`src/rtl/ram_arbiter_pkg.sv`:
```
// Shared defines for the multi-channel RAM arbiter: default base address,
// tag record carried through the response pipeline, and byte-mask expansion.
package ram_arbiter_pkg;

   localparam logic [63:0] DEF_BASE = 64'h8000_0000;
   localparam int          MAX_CH   = 8;
   localparam int          CH_W     = 3;

   typedef struct packed {
      logic            valid;
      logic [CH_W-1:0] id;
      logic            wen;
      logic            err;
   } tag_t;

   // Each byte enable becomes 8 mask bits; narrower data paths use the low bits.
   function automatic logic [63:0] expand_mask(input logic [7:0] be);
      logic [63:0] m;
      m = '0;
      for (int i = 0; i < 8; i++) m[i*8 +: 8] = {8{be[i]}};
      return m;
   endfunction

endpackage

```
`src/rtl/rr_arb.sv`:
```
// Round-robin one-hot grant: the search begins at ptr and wraps once around.
module rr_arb #(
   parameter  int N  = 2,
   localparam int PW = (N > 1) ? $clog2(N) : 1
) (
   input  logic [N-1:0]  valid,
   input  logic [PW-1:0] ptr,
   output logic [N-1:0]  grant
);

   int            idx;
   logic [PW-1:0] sel;
   logic          found;

   always_comb begin
      grant = '0;
      found = 1'b0;
      idx   = 0;
      sel   = '0;
      for (int k = 0; k < N; k++) begin
         idx = int'(ptr) + k;
         if (idx >= N) idx = idx - N;
         sel = PW'(idx);
         if (!found && valid[sel]) begin
            grant[sel] = 1'b1;
            found      = 1'b1;
         end
      end
   end

endmodule

```
`src/rtl/ram_arbiter.sv`:
```
// N-channel arbiter onto a single-port RAM with fixed read latency; each
// transfer carries a tag down a LATENCY-deep pipeline to produce its response.
module ram_arbiter
   import ram_arbiter_pkg::*;
#(
   parameter  int          NUM_CH    = 2,
   parameter  int          DATA_W    = 64,
   parameter  int          LATENCY   = 1,
   parameter  logic [63:0] BASE      = DEF_BASE,
   parameter  int          MEM_WORDS = 1 << 20,
   localparam int          BE_W      = DATA_W / 8,
   localparam int          IDX_W     = (MEM_WORDS > 1) ? $clog2(MEM_WORDS) : 1,
   localparam int          PW        = (NUM_CH > 1) ? $clog2(NUM_CH) : 1
) (
   input  logic                     clk,
   input  logic                     rst,
   input  logic [NUM_CH-1:0]        req_valid,
   output logic [NUM_CH-1:0]        req_ready,
   input  logic [NUM_CH*64-1:0]     req_addr,
   input  logic [NUM_CH-1:0]        req_wen,
   input  logic [NUM_CH*DATA_W-1:0] req_wdata,
   input  logic [NUM_CH*BE_W-1:0]   req_be,
   output logic [NUM_CH-1:0]        resp_valid,
   output logic [DATA_W-1:0]        resp_rdata,
   output logic                     resp_err,
   output logic                     ram_en,
   output logic [IDX_W-1:0]         ram_idx,
   output logic                     ram_wen,
   output logic [DATA_W-1:0]        ram_wdata,
   output logic [DATA_W-1:0]        ram_wmask,
   input  logic [DATA_W-1:0]        ram_rdata
);

   localparam int SHIFT = $clog2(BE_W);

   logic [PW-1:0]     ptr;
   logic [NUM_CH-1:0] grant;
   logic              xfer;
   logic              access;
   logic [PW-1:0]     gid;
   logic [63:0]       sel_addr;
   logic              sel_wen;
   logic [DATA_W-1:0] sel_wdata;
   logic [BE_W-1:0]   sel_be;
   logic [63:0]       off;
   logic [63:0]       word;
   logic              sel_err;
   logic [63:0]       mask64;
   tag_t              tag_pipe [LATENCY];
   tag_t              tag_out;

   rr_arb #(.N(NUM_CH)) u_rr (
      .valid (req_valid),
      .ptr   (ptr),
      .grant (grant)
   );

   // Grant only depends on req_valid, so req_ready is already a transfer strobe.
   assign req_ready = rst ? '0 : grant;
   assign xfer      = |req_ready;

   always_comb begin
      gid       = '0;
      sel_addr  = '0;
      sel_wen   = 1'b0;
      sel_wdata = '0;
      sel_be    = '0;
      for (int i = 0; i < NUM_CH; i++) begin
         if (grant[i]) begin
            gid       = PW'(i);
            sel_addr  = req_addr[i*64 +: 64];
            sel_wen   = req_wen[i];
            sel_wdata = req_wdata[i*DATA_W +: DATA_W];
            sel_be    = req_be[i*BE_W +: BE_W];
         end
      end
   end

   assign off     = sel_addr - BASE;
   assign word    = off >> SHIFT;
   assign sel_err = (sel_addr < BASE) || (word >= 64'(MEM_WORDS));
   assign mask64  = expand_mask(8'(sel_be));
   assign access  = xfer && !sel_err;

   // Out-of-range transfers are granted but never reach the RAM.
   assign ram_en    = access;
   assign ram_wen   = access && sel_wen;
   assign ram_idx   = access ? word[IDX_W-1:0] : '0;
   assign ram_wdata = access ? sel_wdata : '0;
   assign ram_wmask = access ? mask64[DATA_W-1:0] : '0;

   always_ff @(posedge clk) begin
      if (rst) begin
         ptr <= '0;
      end else if (xfer) begin
         ptr <= (gid == PW'(NUM_CH - 1)) ? '0 : gid + PW'(1);
      end
   end

   always_ff @(posedge clk) begin
      if (rst) begin
         for (int s = 0; s < LATENCY; s++) tag_pipe[s] <= '0;
      end else begin
         tag_pipe[0] <= '{valid: xfer, id: CH_W'(gid), wen: sel_wen, err: sel_err};
         for (int s = 1; s < LATENCY; s++) tag_pipe[s] <= tag_pipe[s-1];
      end
   end

   assign tag_out = tag_pipe[LATENCY-1];

   // Masked by rst so in-flight tags stay silent in the cycle reset is applied.
   always_comb begin
      resp_valid = '0;
      resp_err   = 1'b0;
      resp_rdata = '0;
      if (tag_out.valid && !rst) begin
         for (int i = 0; i < NUM_CH; i++) resp_valid[i] = (tag_out.id == CH_W'(i));
         resp_err = tag_out.err;
         if (!tag_out.err && !tag_out.wen) resp_rdata = ram_rdata;
      end
   end

endmodule

```
`config.mk`:
```
export PLATFORM = ihp-sg13g2
export DESIGN_NAME = ram_arbiter
export DESIGN_NICKNAME = d
export VERILOG_FILES = /design/src/rtl/ram_arbiter_pkg.sv /design/src/rtl/rr_arb.sv /design/src/rtl/ram_arbiter.sv
export SDC_FILE = /design/constraint.sdc
export NUM_CORES = 1
export LEC_CHECK = 0
export BUFFER_PORTS_ARGS = -buffer_cell sg13g2_buf_4
export CORE_AREA = 18 18 175 178
export DETAILED_ROUTE_END_ITERATION = 16
export DIE_AREA = 0 0 193 196
export SYNTH_ARGS = -nofsm -noshare
export SYNTH_HDL_FRONTEND = slang
export SYNTH_SLANG_ARGS = --single-unit
```
`constraint.sdc`:
```
create_clock -name clk -period 1.75 [get_ports clk]
set_input_delay 0.2625 -clock clk [delete_from_list [all_inputs] [get_ports clk]]
set_output_delay 0.2625 -clock clk [all_outputs]
set_load 0.03 [all_outputs]
```
==> metrics.md, run 1 <==
| Metric | Value |
|---|---|
| Run status | finished with violations |
| Violations in the final reports | negative setup slack |
| Number of iterations in the first detailed-routing pass | 4 |
| Root buf cell | buf_8 |
| Clock period minus worst slack | 1.83 ns |
| Later-pin clock latency in the skew report | 0.12 ns |
| Top cell family by delay on the critical path | buffers and inverters |
| Final Hold Fails | 0 |
| Antenna fix cells | 0 |
| Final max-slew violation count | 0 |
| Critical path type | primary input to primary output |
| Dominant combinational cell family by area after synthesis | simple AND/OR/NAND/NOR gates |
| H-Tree Level Count | 1 |
| Area of the placeable core | 24800 um2 |
| Max-fanout violation count | 0 |
| Remaining number of nets flagged by the antenna check after routing | 0 |
| # clock sinks | 5 |
| Total wire length after detailed routing | 35.5 mm |
| Number of library cell types mapped by synthesis | 22 |
| Area added between synthesis and finish | 194% |
| Total of max-cap violations | 0 |
| Net total in the final layout | 1344 |
| Die X-Extent | 193 um |
| Top-level port count | 561 |
| Clock tree from TritonCTS | built |
| Number of filler cells placed in the layout | 1406 |
| Sort of element at the start of the critical path | primary input |
| Compound-cell area share of the yosys netlist | 21.4% |
| Measured slew at the worst slew-check pin | 0.201 ns |
| Number of gates on the worst path with buffers counted | 11 |
| Clock slew seen by the registers of the worst setup and hold paths | 0.02 ns |
| Area enclosed by the die boundary | 37800 um2 |
| Clock skew after layout | 0.000264 ns |
| Count of buffers from port buffering | 554 |
| Power per Cell Area | 87.7 nW/um2 |
| DR WL/cell | 35.4 um |
| Setup repair after global routing missed its margin | yes |
| Remaining global-route overflow | 0 |
| Stage delay of the slowest cell on the critical path | 0.19 ns |
| Critical path arrival | 1.57 ns |
| Reg2reg setup slack | 0.64 ns |
| Simple-gate area share of the yosys netlist | 50.1% |
| Data required time of the worst path | 1.49 ns |
| R2r endpoint | tag_pipe[0][0] |
| Leakage power summed over all cells | 839 nW |
| FF-to-FF path depth | 8 |
| Area occupied by multi-input gates | 3760 um2 |
| Fraction of layout instances using a drive strength above 1 | 72.1% |
| Drt initial violations | 274 |
| Number of tapcells | 0 |
| DR DRC count | 0 |
| Slowest library cell on the worst path | o21ai_1 |
| FF/Latch Area | 245 um2 |
| Sequential cell area fraction in the yosys report | 4.95% |
| Reg-to-reg critical path startpoint | ptr |
| Cell count after synthesis | 422 |
| Wire length of the first global-routing pass | 47.4 mm |
| Commonest cells post-synth | a22oi_1 (94), buf_1 (87), and2_1 (70), nor3_2 (69), nor3_1 (26) |
| Final setup vio count | 119 |
| Min-delay worst type | primary input to flop |
| Peak VDD IR | 1.13 mV |
| Portion of synthesized cell area occupied by the leading cell type | 22.8% |
| Number of antenna violations at the first check in global routing | 0 |
| Vias in the first global route | 5357 |
| Endpoint of the worst setup timing path | ram_wdata[39] |
| Final worst-path setup slack | -0.0805 ns |
| Warnings from Yosys | 1 |
| Drt via density | 5.08 |
| Critical Path Sink Type | primary output |
| Top cells by area in the synthesized netlist | nor3_2 (23%), a22oi_1 (21%), and2_1 (13%) |
| Most instantiated library cell after synthesis | a22oi_1 |
| Dominant register cell in the synthesized netlist | dfrbpq_1 |
| Weighted congestion reported at the end of routability-driven placement | 0.627 |
| Worst Min Path Start | rst |
| Post-place setup slack | -0.111 ns |
| Max_slew headroom | 92.0% |
| Die Span Y | 196 um |
| Number of register bits inferred by synthesis | 5 |
| Critical path cell sequence | buf_16, nor4_2, nand4_1, o21ai_1, nand4_1, buf_2, buf_4, buf_8, buf_4, nor3_2, buf_8 |
| Average footprint of a synthesized cell | 11.7 um2 |
| Final core utilization | 58.7% |
| Launch point of the critical path | req_addr[63] |
| Via Count | 5082 |
| Total CTS buffers | 3 |
| Peak fanout along the critical path | 8 |
| Summed instance area of the synthesized netlist | 4950 um2 |
| Number of rows in the core area | 42 |
| Largest net degree at the start of global routing | 9 |
| Maximum root-to-sink buffer count | 2 |
| HPWL reported at the end of detailed placement | 31.5 mm |
| Maximum frequency from static timing analysis | 0.546 GHz |
| Share of synthesized area spent on multiplexers | 0% |
| Cell taking the most area after synthesis | nor3_2 |
| Initial core utilization | 19.9% |
| All-Layer GR Usage | 11.5% |
| Total of hold buffers inserted after clock tree synthesis | 0 |
| Xor-xnor portion of the synthesized cell area | 0% |
| Buffers & Inverters on Critical Path | 6 |
| Period utilization | 105% |
[cell families after synthesis]
| kind of cell | count (synthesis) |
|---|---|
| and+or+nand+nor | 211 |
| DFF | 5 |
| buffers and inverters | 107 |
| other | 1 |
| AOI/OAI and AO/OA | 98 |
[how the worst min path moves through the flow]
stage	end	cells past startpoint
2_1_floorplan	ptr	2
3_3_place_gp	ptr	2
3_5_place_dp	ptr	2
4_1_cts	tag_pipe[0][3]	2
5_1_grt	tag_pipe[0][3]	2
6_report	tag_pipe[0][3]	2
[metrics by stage]
step / TNS (ns) / instance area [um2] / total power (W) / instances / hold slack, ns
2_1_floorplan: 0 / 5070 / 0.000471 / 426 / 0.290
3_3_place_gp: -8.01 / 13100 / 0.00105 / 990 / 0.301
3_5_place_dp: -10.85 / 13100 / 0.00106 / 990 / 0.312
4_1_cts: -4.47 / 14100 / 0.00126 / 1003 / 0.310
5_1_grt: -25.31 / 14600 / 0.00135 / 1001 / 0.322
6_report: -6.29 / 14600 / 0.00128 / 1001 / 0.315
[routing by layer]
layer   track usage [%]  vias up  part of all wire (%)  wire length, um
Metal1                -     2662                     -                -
Metal4            0.138        2                   1.6              580
Metal5                0        -                0.0085                3
Metal2             27.1     2335                    50            17900
Metal3             19.6       83                    48            17000
[layout make-up]
type,instances,share of cell area (%)
Timing Repair Buffer,678,71.7
Multi-Input combinational cell,309,25.8
Sequential cell,5,1.68
Clock buffer,3,0.486
Tie cell,5,0.249
Clock inverter,1,0.0374
[power breakdown]
part | switching (W) | internal, W
Clock | 0.0000380 | 0.000127
Combinational | 0.000369 | 0.000580
Sequential | 0.00000192 | 0.000162
[registers in the layout (all words and copies together) (netlist names)]
register  flops
ptr           1
tag_pipe      4
[cell usage in the layout (no fill, tap or decap)]
cell type,count
buf_4,485
buf_8,115
a22oi_1,94
nor3_2,90
and2_1,70
buf_1,59
buf_2,18
nor4_2,9
nor4_1,8
nor2_1,7
nor2b_1,5
nor3_1,5
nand4_1,5
dfrbpq_1,5
tiehi,5
nand2b_1,4
buf_16,4
nand2_1,3
a21oi_1,3
and3_1,2
nand3_1,1
o21ai_1,1
or3_1,1
nor2_2,1
inv_1,1
[what timing repair did]
item,in CTS,in global routing
hold endpoints to repair,0,0
setup buffers,9,2
endpoints found under the setup margin,145,150
pin swaps,28,25
resized for setup,87,62
No activity file was read; power rests on OpenSTA's default activity.
==> run 2, diff against run 1 <==
--- a/config.mk
+++ b/config.mk
@@ -6,9 +6,10 @@
 export NUM_CORES = 1
 export LEC_CHECK = 0
 export BUFFER_PORTS_ARGS = -buffer_cell sg13g2_buf_4
-export CORE_AREA = 18 18 175 178
+export CORE_AREA = 18 18 176 179
 export DETAILED_ROUTE_END_ITERATION = 16
-export DIE_AREA = 0 0 193 196
+export DIE_AREA = 0 0 194 197
 export SYNTH_ARGS = -nofsm -noshare
 export SYNTH_HDL_FRONTEND = slang
+export SYNTH_HIERARCHICAL = 1
 export SYNTH_SLANG_ARGS = --single-unit
==> metrics.md, run 2 <==
| Metric | Value |
|---|---|
| Post-place setup slack | -0.273 ns (-0.161 ns) |
| Drt via density | 5.11 (+0.60%) |
| Final max-slew violation count | 0 (unchanged) |
| Critical Path Sink Type | primary output |
| Count of buffers from port buffering | 554 (unchanged) |
| Placed instance count | 986 (-0.40%) |
| Maximum frequency from static timing analysis | 0.516 GHz (-5.6%) |
| Portion of synthesized cell area occupied by the leading cell type | 21.5% (-1.3 points) |
| Area enclosed by the die boundary | 38200 um2 (+1.0%) |
| Post-route Metal2 wirelength | 18.3 mm (+2.7%) |
| Cell taking the most area after synthesis | a22oi_1 |
| Violations in the final reports | negative setup slack |
| Total wire length after detailed routing | 36.1 mm (+1.7%) |
| Max-fanout violation count | 0 (unchanged) |
| Metal4 routed wirelength | 522 um (-10%) |
| Post-Place Cell Area | 13200 um2 (+0.36%) |
| Registers with the most flip-flops | tag_pipe x4, ptr x1 |
| Most frequent standard cell in the layout excluding fill and tap cells | buf_4 |
| Area added between synthesis and finish | 219% |
| Remaining global-route overflow | 0 (unchanged) |
| Clock skew after layout | 0.000340 ns (+0.0000754 ns) |
| Highest layer used for signal routing | Metal4 |
| Number of library cell types mapped by synthesis | 25 (+14%) |
| Summed instance area of the synthesized netlist | 4840 um2 (-2.2%) |
| Peak fanout along the critical path | 8 (unchanged) |
| Number of filler cells placed in the layout | 1279 (-9.0%) |
| Slowest library cell on the worst path | dfrbpq_2 |
| Net total in the final layout | 1358 (+1.0%) |
| Max_slew headroom | 89.6% (-2.4 points) |
| Run status | finished with violations |
| Drt initial violations | 260 (-5.1%) |
| Weighted congestion reported at the end of routability-driven placement | 0.630 (+0.53%) |
| # clock sinks | 5 (unchanged) |
| Average footprint of a synthesized cell | 11.4 um2 (-2.7%) |
| Most instantiated library cell after synthesis | a22oi_1 |
| Clock period minus worst slack | 1.94 ns (+0.108 ns) |
| Vias in the first global route | 5333 (-0.45%) |
| DR WL/cell | 35.5 um (+0.34%) |
| Root buf cell | buf_8 |
| DR DRC count | 0 (unchanged) |
| Dominant register cell in the synthesized netlist | dfrbpq_1 |
| Antenna fix cells | 0 (unchanged) |
| Critical path cell sequence | nand2b_1, and2_2, buf_1, nor2b_2, buf_8, buf_1, a22oi_1, nand2_2, buf_8, buf_8, buf_4, nor3_2, buf_8 |
| Number of iterations in the first detailed-routing pass | 4 (unchanged) |
| Via Count | 5184 (+2.0%) |
| Warnings from Yosys | 4 (+3) |
| Largest net degree at the start of global routing | 9 (unchanged) |
| Cell type with the highest occurrence count on the critical path | buf_8 |
| Top cell family by delay on the critical path | buffers and inverters |
| Later-pin clock latency in the skew report | 0.12 ns (about the same) |
| Stage delay of the slowest cell on the critical path | 0.20 ns (about the same) |
| Die X-Extent | 194 um (+0.52%) |
| Critical path arrival | 1.68 ns (+0.11 ns) |
| All-Layer GR Usage | 11.1% (-0.40 points) |
| Sort of element at the start of the critical path | flop |
| Commonest cells post-synth | a22oi_1 (96), buf_1 (87), and2_1 (68), nor3_2 (60), nor3_1 (36) |
| Most flops, register | tag_pipe |
| Top cells by area in the synthesized netlist | a22oi_1 (22%), nor3_2 (20%), buf_1 (13%) |
| Area occupied by multi-input gates | 3750 um2 (-0.24%) |
| Data required time of the worst path | 1.49 ns (about the same) |
| Total of max-cap violations | 0 (unchanged) |
| Min-delay worst type | primary input to flop |
| Sequential cell area fraction in the yosys report | 5.07% (+0.11 points) |
| Top-level port count | 561 (unchanged) |
| Die Span Y | 197 um (+0.51%) |
| Max FFs per register | 4 (unchanged) |
| Peak VDD IR | 3.19 mV (+180%) |
| Buffers & Inverters on Critical Path | 7 (+1) |
| Number of register bits inferred by synthesis | 5 (unchanged) |
| Leakage power summed over all cells | 838 nW (-0.13%) |
| Setup repair after global routing missed its margin | yes |
| Clock tree from TritonCTS | built |
| Final Hold Fails | 0 (unchanged) |
| Area of the placeable core | 25000 um2 (+0.61%) |
| Non-filler instance count after layout | 1015 (+1.4%) |
| Critical path type | flop to primary output |
| FF/Latch Area | 247 um2 (+0.74%) |
| Number of tapcells | 0 (unchanged) |
| Fraction of layout instances using a drive strength above 1 | 71.5% (-0.60 points) |
| Initial core utilization | 19.4% (-0.56 points) |
| Measured slew at the worst slew-check pin | 0.261 ns (+0.0598 ns) |
| Total CTS buffers | 3 (unchanged) |
| Number of rows in the core area | 42 (unchanged) |
| Cell count after synthesis | 424 (+0.47%) |
| Metal3 routed wirelength | 17.2 mm (+1.2%) |
| Wire length of the first global-routing pass | 46.3 mm (-2.3%) |
| HPWL reported at the end of detailed placement | 31.3 mm (-0.48%) |
| Period utilization | 111% (+6.2 points) |
| Remaining number of nets flagged by the antenna check after routing | 0 (unchanged) |
| Power per Cell Area | 74.1 nW/um2 (-15%) |
| Clock slew seen by the registers of the worst setup and hold paths | 0.02 ns (about the same) |
| Final setup vio count | 150 (+26%) |
| H-Tree Level Count | 1 (unchanged) |
| Maximum root-to-sink buffer count | 2 (unchanged) |
| Final worst-path setup slack | -0.189 ns (-0.108 ns) |
| Total of hold buffers inserted after clock tree synthesis | 0 (unchanged) |
| Design Area, Final | 15400 um2 (+6.0%) |
| Number of antenna violations at the first check in global routing | 0 (unchanged) |
| Highest-count cells in the layout ignoring fill and taps | buf_4 (451), buf_8 (142), a22oi_1 (96) |
[run 2: cell count changes after synthesis, sizes merged, moves of 2 or more]
cell / delta
a22oi: +2
xor2: +2
nor2: -2
nor2b: +3
and3: -2
and2: -2
and4: +2
[run 2: path summary, 6_finish.rpt]
kind	start	to	slack [ns]	depth (start not counted)
worst max-delay path	ptr	ram_wdata[59]	-0.19	13
worst min-delay path	rst	tag_pipe[0][0]	0.32	2
worst max register to register	ptr	tag_pipe[0][0]	0.45	10
worst min register to register	ptr	ptr	0.33	2
[run 2: cells by family (layout without fill, tap and decap cells)]
logic type                count (synthesis)  count (layout)  share of synthesized area [%]
xor gates and xnor gates                  2               2                          0.600
DFF                                       5               5                           5.07
AOI/OAI and AO/OA                       100             100                           22.4
other                                     1               5                          0.150
buffers and inverters                   107             694                           22.6
and+or+nand+nor                         209             209                           49.3
[run 2: through the flow]
step                TNS [ns]  total power (W)  hold WS [ns]  utilization (%)
finish                -21.95          0.00114         0.316             61.8
global route          -41.08          0.00120         0.322             61.8
CTS                   -23.62          0.00113         0.309             56.6
detailed placement    -31.25         0.000940         0.345             52.8
global placement      -31.25         0.000936         0.336             52.8
floorplan              -1.47         0.000421         0.301                -
[run 2: final cells by class]
type / count / share of cell area, %
repair buffers: 689 / 73.3
tie cells: 5 / 0.235
clock buffers: 3 / 0.458
clock inverters: 1 / 0.0352
flip-flops and latches: 5 / 1.60
multi-input cells: 311 / 24.3
inverters: 1 / 0.0470
[run 2: what timing repair did]
item / 4_1_cts / 5_1_grt
gates resized for setup: 105 / 103
pin swaps: 47 / 54
endpoints found under the setup margin: 150 / 150
setup buffers: 3 / 22
gates cloned: 0 / 0
[run 2: report_power, final]
group          switching [W]  internal [W]  total [W]
combinational       0.000304      0.000511   0.000815
sequential        0.00000238      0.000163   0.000165
clock              0.0000372      0.000127   0.000165
total               0.000343      0.000801    0.00114
[run 2: metal layers]
layer	track usage, %	up-vias
Metal5	0	-
Metal4	0	0
Metal3	18.9	86
Metal2	26.3	2398
Metal1	-	2700
==> run 3, diff against run 2 <==
--- a/config.mk
+++ b/config.mk
@@ -5,10 +5,12 @@
 export SDC_FILE = /design/constraint.sdc
 export NUM_CORES = 1
 export LEC_CHECK = 0
+export ABC_AREA = 1
 export BUFFER_PORTS_ARGS = -buffer_cell sg13g2_buf_4
-export CORE_AREA = 18 18 176 179
+export CORE_AREA = 18 18 174 177
 export DETAILED_ROUTE_END_ITERATION = 16
-export DIE_AREA = 0 0 194 197
+export DIE_AREA = 0 0 192 195
+export SKIP_CTS_REPAIR_TIMING = 1
 export SYNTH_ARGS = -nofsm -noshare
 export SYNTH_HDL_FRONTEND = slang
 export SYNTH_HIERARCHICAL = 1
==> metrics.md, run 3 <==
| Metric | Value |
|---|---|
| Top cells by area in the synthesized netlist | inv_1 (14%), nand2_1 (14%), o21ai_1 (13%) |
| H-Tree Level Count | 1 (unchanged) |
| Number of iterations in the first detailed-routing pass | 4 (unchanged) |
| Net total in the final layout | 1625 (+20%) |
| Overall power | 0.00131 W (+15%) |
| Top cell family by delay on the critical path | simple AND/OR/NAND/NOR gates |
| Area of the placeable core | 24100 um2 (-3.6%) |
| Min-delay worst type | primary input to flop |
| Violations in the final reports | negative setup slack |
| Drt initial violations | 344 (+32%) |
| Data required time of the worst path | 1.49 ns (about the same) |
| Clock period minus worst slack | 1.88 ns (-0.0592 ns) |
| Run status | finished with violations |
| Max-fanout violation count | 0 (unchanged) |
| Number of filler cells placed in the layout | 1236 (-3.4%) |
| Xor-xnor portion of the synthesized cell area | 0% (-0.60 points) |
| Area enclosed by the die boundary | 37400 um2 (-2.0%) |
| Period utilization | 107% (-3.4 points) |
| DR WL/cell | 30.6 um (-14%) |
| Setup repair after global routing missed its margin | yes |
| Final worst-path setup slack | -0.129 ns (+0.0592 ns) |
| Cell taking the most area after synthesis | inv_1 |
| Stage delay of the slowest cell on the critical path | 0.14 ns (-0.06 ns) |
| Critical path type | primary input to primary output |
| Root buf cell | buf_8 |
| Slowest library cell on the worst path | nand3_1 |
| Critical path cell sequence | buf_4, nand2_2, nand2_2, buf_1, nor2_2, nand2_1, nand2_1, nand2_1, nand2_1, nand2_2, nor2_2, nand3_1, buf_2, buf_8, nor2b_2, buf_8, buf_4 |
| Summed instance area of the synthesized netlist | 6210 um2 (+28%) |
| Power per Cell Area | 79.1 nW/um2 (+6.8%) |
| Number of antenna violations at the first check in global routing | 0 (unchanged) |
| Final Hold Fails | 0 (unchanged) |
| Buffers & Inverters on Critical Path | 6 (-1) |
| Total CTS buffers | 3 (unchanged) |
| Dominant register cell in the synthesized netlist | dfrbpq_1 |
| Sort of element at the start of the critical path | primary input |
| Simple-gate area share of the yosys netlist | 49.8% (+0.53 points) |
| Remaining global-route overflow | 0 (unchanged) |
| Number of register bits inferred by synthesis | 5 (unchanged) |
| Share of synthesized area spent on multiplexers | 0% (unchanged) |
| Critical path arrival | 1.62 ns (-0.06 ns) |
| Die Span Y | 195 um (-1.0%) |
| Warnings from Yosys | 4 (unchanged) |
| Global routing's busiest layer | Metal2 |
| Vias in the first global route | 5932 (+11%) |
| Wire length of the first global-routing pass | 49.9 mm (+7.8%) |
| Dominant combinational cell family by area after synthesis | simple AND/OR/NAND/NOR gates |
| Most instantiated library cell after synthesis | inv_1 |
| Die X-Extent | 192 um (-1.0%) |
| Number of rows in the core area | 41 (-2.4%) |
| Measured slew at the worst slew-check pin | 0.224 ns (-0.0376 ns) |
| Final max-slew violation count | 0 (unchanged) |
| Antenna fix cells | 0 (unchanged) |
| Most flops, register | tag_pipe |
| Critical Path Sink Type | primary output |
| Clock tree from TritonCTS | built |
| Non-filler instance count after layout | 1282 (+26%) |
| Commonest cells post-synth | inv_1 (163), nand2_1 (119), buf_1 (92), o21ai_1 (92), nor3_1 (70) |
| Total of max-cap violations | 0 (unchanged) |
| Average footprint of a synthesized cell | 8.60 um2 (-25%) |
| Remaining number of nets flagged by the antenna check after routing | 0 (unchanged) |
| Weighted congestion reported at the end of routability-driven placement | 0.674 (+6.9%) |
| Registers with the most flip-flops | tag_pipe x4, ptr x1 |
| Number of tapcells | 0 (unchanged) |
| Clock slew seen by the registers of the worst setup and hold paths | 0.02 ns (about the same) |
| Drt via density | 4.66 (-8.8%) |
| Leakage power summed over all cells | 712 nW (-15%) |
| Peak fanout along the critical path | 8 (unchanged) |
| Portion of synthesized cell area occupied by the leading cell type | 14.3% (-7.3 points) |
| Largest net degree at the start of global routing | 9 (unchanged) |
| Compound-cell area share of the yosys netlist | 14.3% (-8.0 points) |
| Fraction of layout instances using a drive strength above 1 | 54.4% (-17 points) |
| # clock sinks | 5 (unchanged) |
| Max FFs per register | 4 (unchanged) |
| Highest-count cells in the layout ignoring fill and taps | buf_4 (420), inv_1 (163), buf_8 (137) |
| Clock skew after layout | 0.000450 ns (+0.000110 ns) |
| Top-level port count | 561 (unchanged) |
| Max_slew headroom | 91.1% (+1.5 points) |
| Sequential cell area fraction in the yosys report | 3.94% (-1.1 points) |
| Global-route track usage on Metal2 | 28.3% (+2.0 points) |
| Total wire length after detailed routing | 39.2 mm (+8.7%) |
| Maximum frequency from static timing analysis | 0.532 GHz (+3.2%) |
| Final setup vio count | 140 (-6.7%) |
| Peak VDD IR | 2.72 mV (-15%) |
| Placed instance count | 1264 (+28%) |
| Cell type with the highest occurrence count on the critical path | nand2_1 |
| HPWL reported at the end of detailed placement | 34.3 mm (+9.5%) |
| Total negative setup slack | -10.16 ns (+11.79 ns) |
| Metal4 Resource Use GR | 0.233% (+0.23 points) |
| Count of buffers from port buffering | 554 (unchanged) |
| All-Layer GR Usage | 12.3% (+1.2 points) |
| Via Count | 5972 (+15%) |
| Final core utilization | 68.8% (+7.0 points) |
| Initial core utilization | 25.8% (+6.4 points) |
| Later-pin clock latency in the skew report | 0.12 ns (about the same) |
| DR DRC count | 0 (unchanged) |
| Metal3 routing resource usage after global routing | 21.4% (+2.5 points) |
| Number of library cell types mapped by synthesis | 22 (-12%) |
| Area added between synthesis and finish | 167% |
| Most frequent standard cell in the layout excluding fill and tap cells | buf_4 |
| Maximum root-to-sink buffer count | 2 (unchanged) |
| Cell count after synthesis | 722 (+70%) |
run 3: changes by cell type after synthesis, sizes merged, moves of 3 or more:
cell,delta
nor3,-26
o21ai,+92
nor2b,+87
inv,+164
nor4,-17
nand4,-3
nor2,+41
and2,-61
nand2,+120
a22oi,-95
run 3: final timing paths:
check               startpoint        endpoint  slack (ns)  cells after the start
setup / recovery  req_valid[1]    ram_wmask[4]       -0.13                     17
hold / removal             rst  tag_pipe[0][0]        0.30                      2
setup reg to reg           ptr  tag_pipe[0][0]        0.70                     12
hold reg to reg            ptr             ptr        0.33                      2
run 3: routing by layer:
| metal | wire length [um] | share of wire, % |
|---|---|---|
| Metal5 | 0 | 0 |
| Metal4 | 1220 | 3.1 |
| Metal3 | 18600 | 47 |
| Metal2 | 19400 | 50 |
run 3: final cells by class:
type / instances / area [um2] / area share (%)
Tie cell: 5 / 36.3 / 0.219
Clock inverter: 1 / 5.44 / 0.0328
Clock buffer: 3 / 70.8 / 0.427
Inverter: 165 / 918 / 5.54
Multi-Input combinational cell: 447 / 4110 / 24.8
Sequential cell: 5 / 247 / 1.49
Timing Repair Buffer: 656 / 11200 / 67.5
run 3: logic make-up (layout without fill, tap and decap cells):
kind of cell,after synthesis,count (layout)
and+or+nand+nor,349,349
buffers and inverters,269,825
AOI/OAI and AO/OA,98,98
DFF,5,5
other,1,5
run 3: power by group:
part / switching [W] / total (W) / internal [W]
sequential: 0.00000208 / 0.000165 / 0.000163
combinational: 0.000342 / 0.000982 / 0.000640
clock: 0.0000369 / 0.000164 / 0.000127
total: 0.000381 / 0.00131 / 0.000930
run 3: stage by stage:
step	instance area, um2	hold slack, ns	worst slack (ns)
final	16600	0.304	-0.129
after global routing	16600	0.318	-0.252
after global placement	14100	0.323	-0.172
after floorplan	6440	0.305	-0.0465
after CTS	14200	0.304	-0.207
after detailed placement	14100	0.333	-0.203
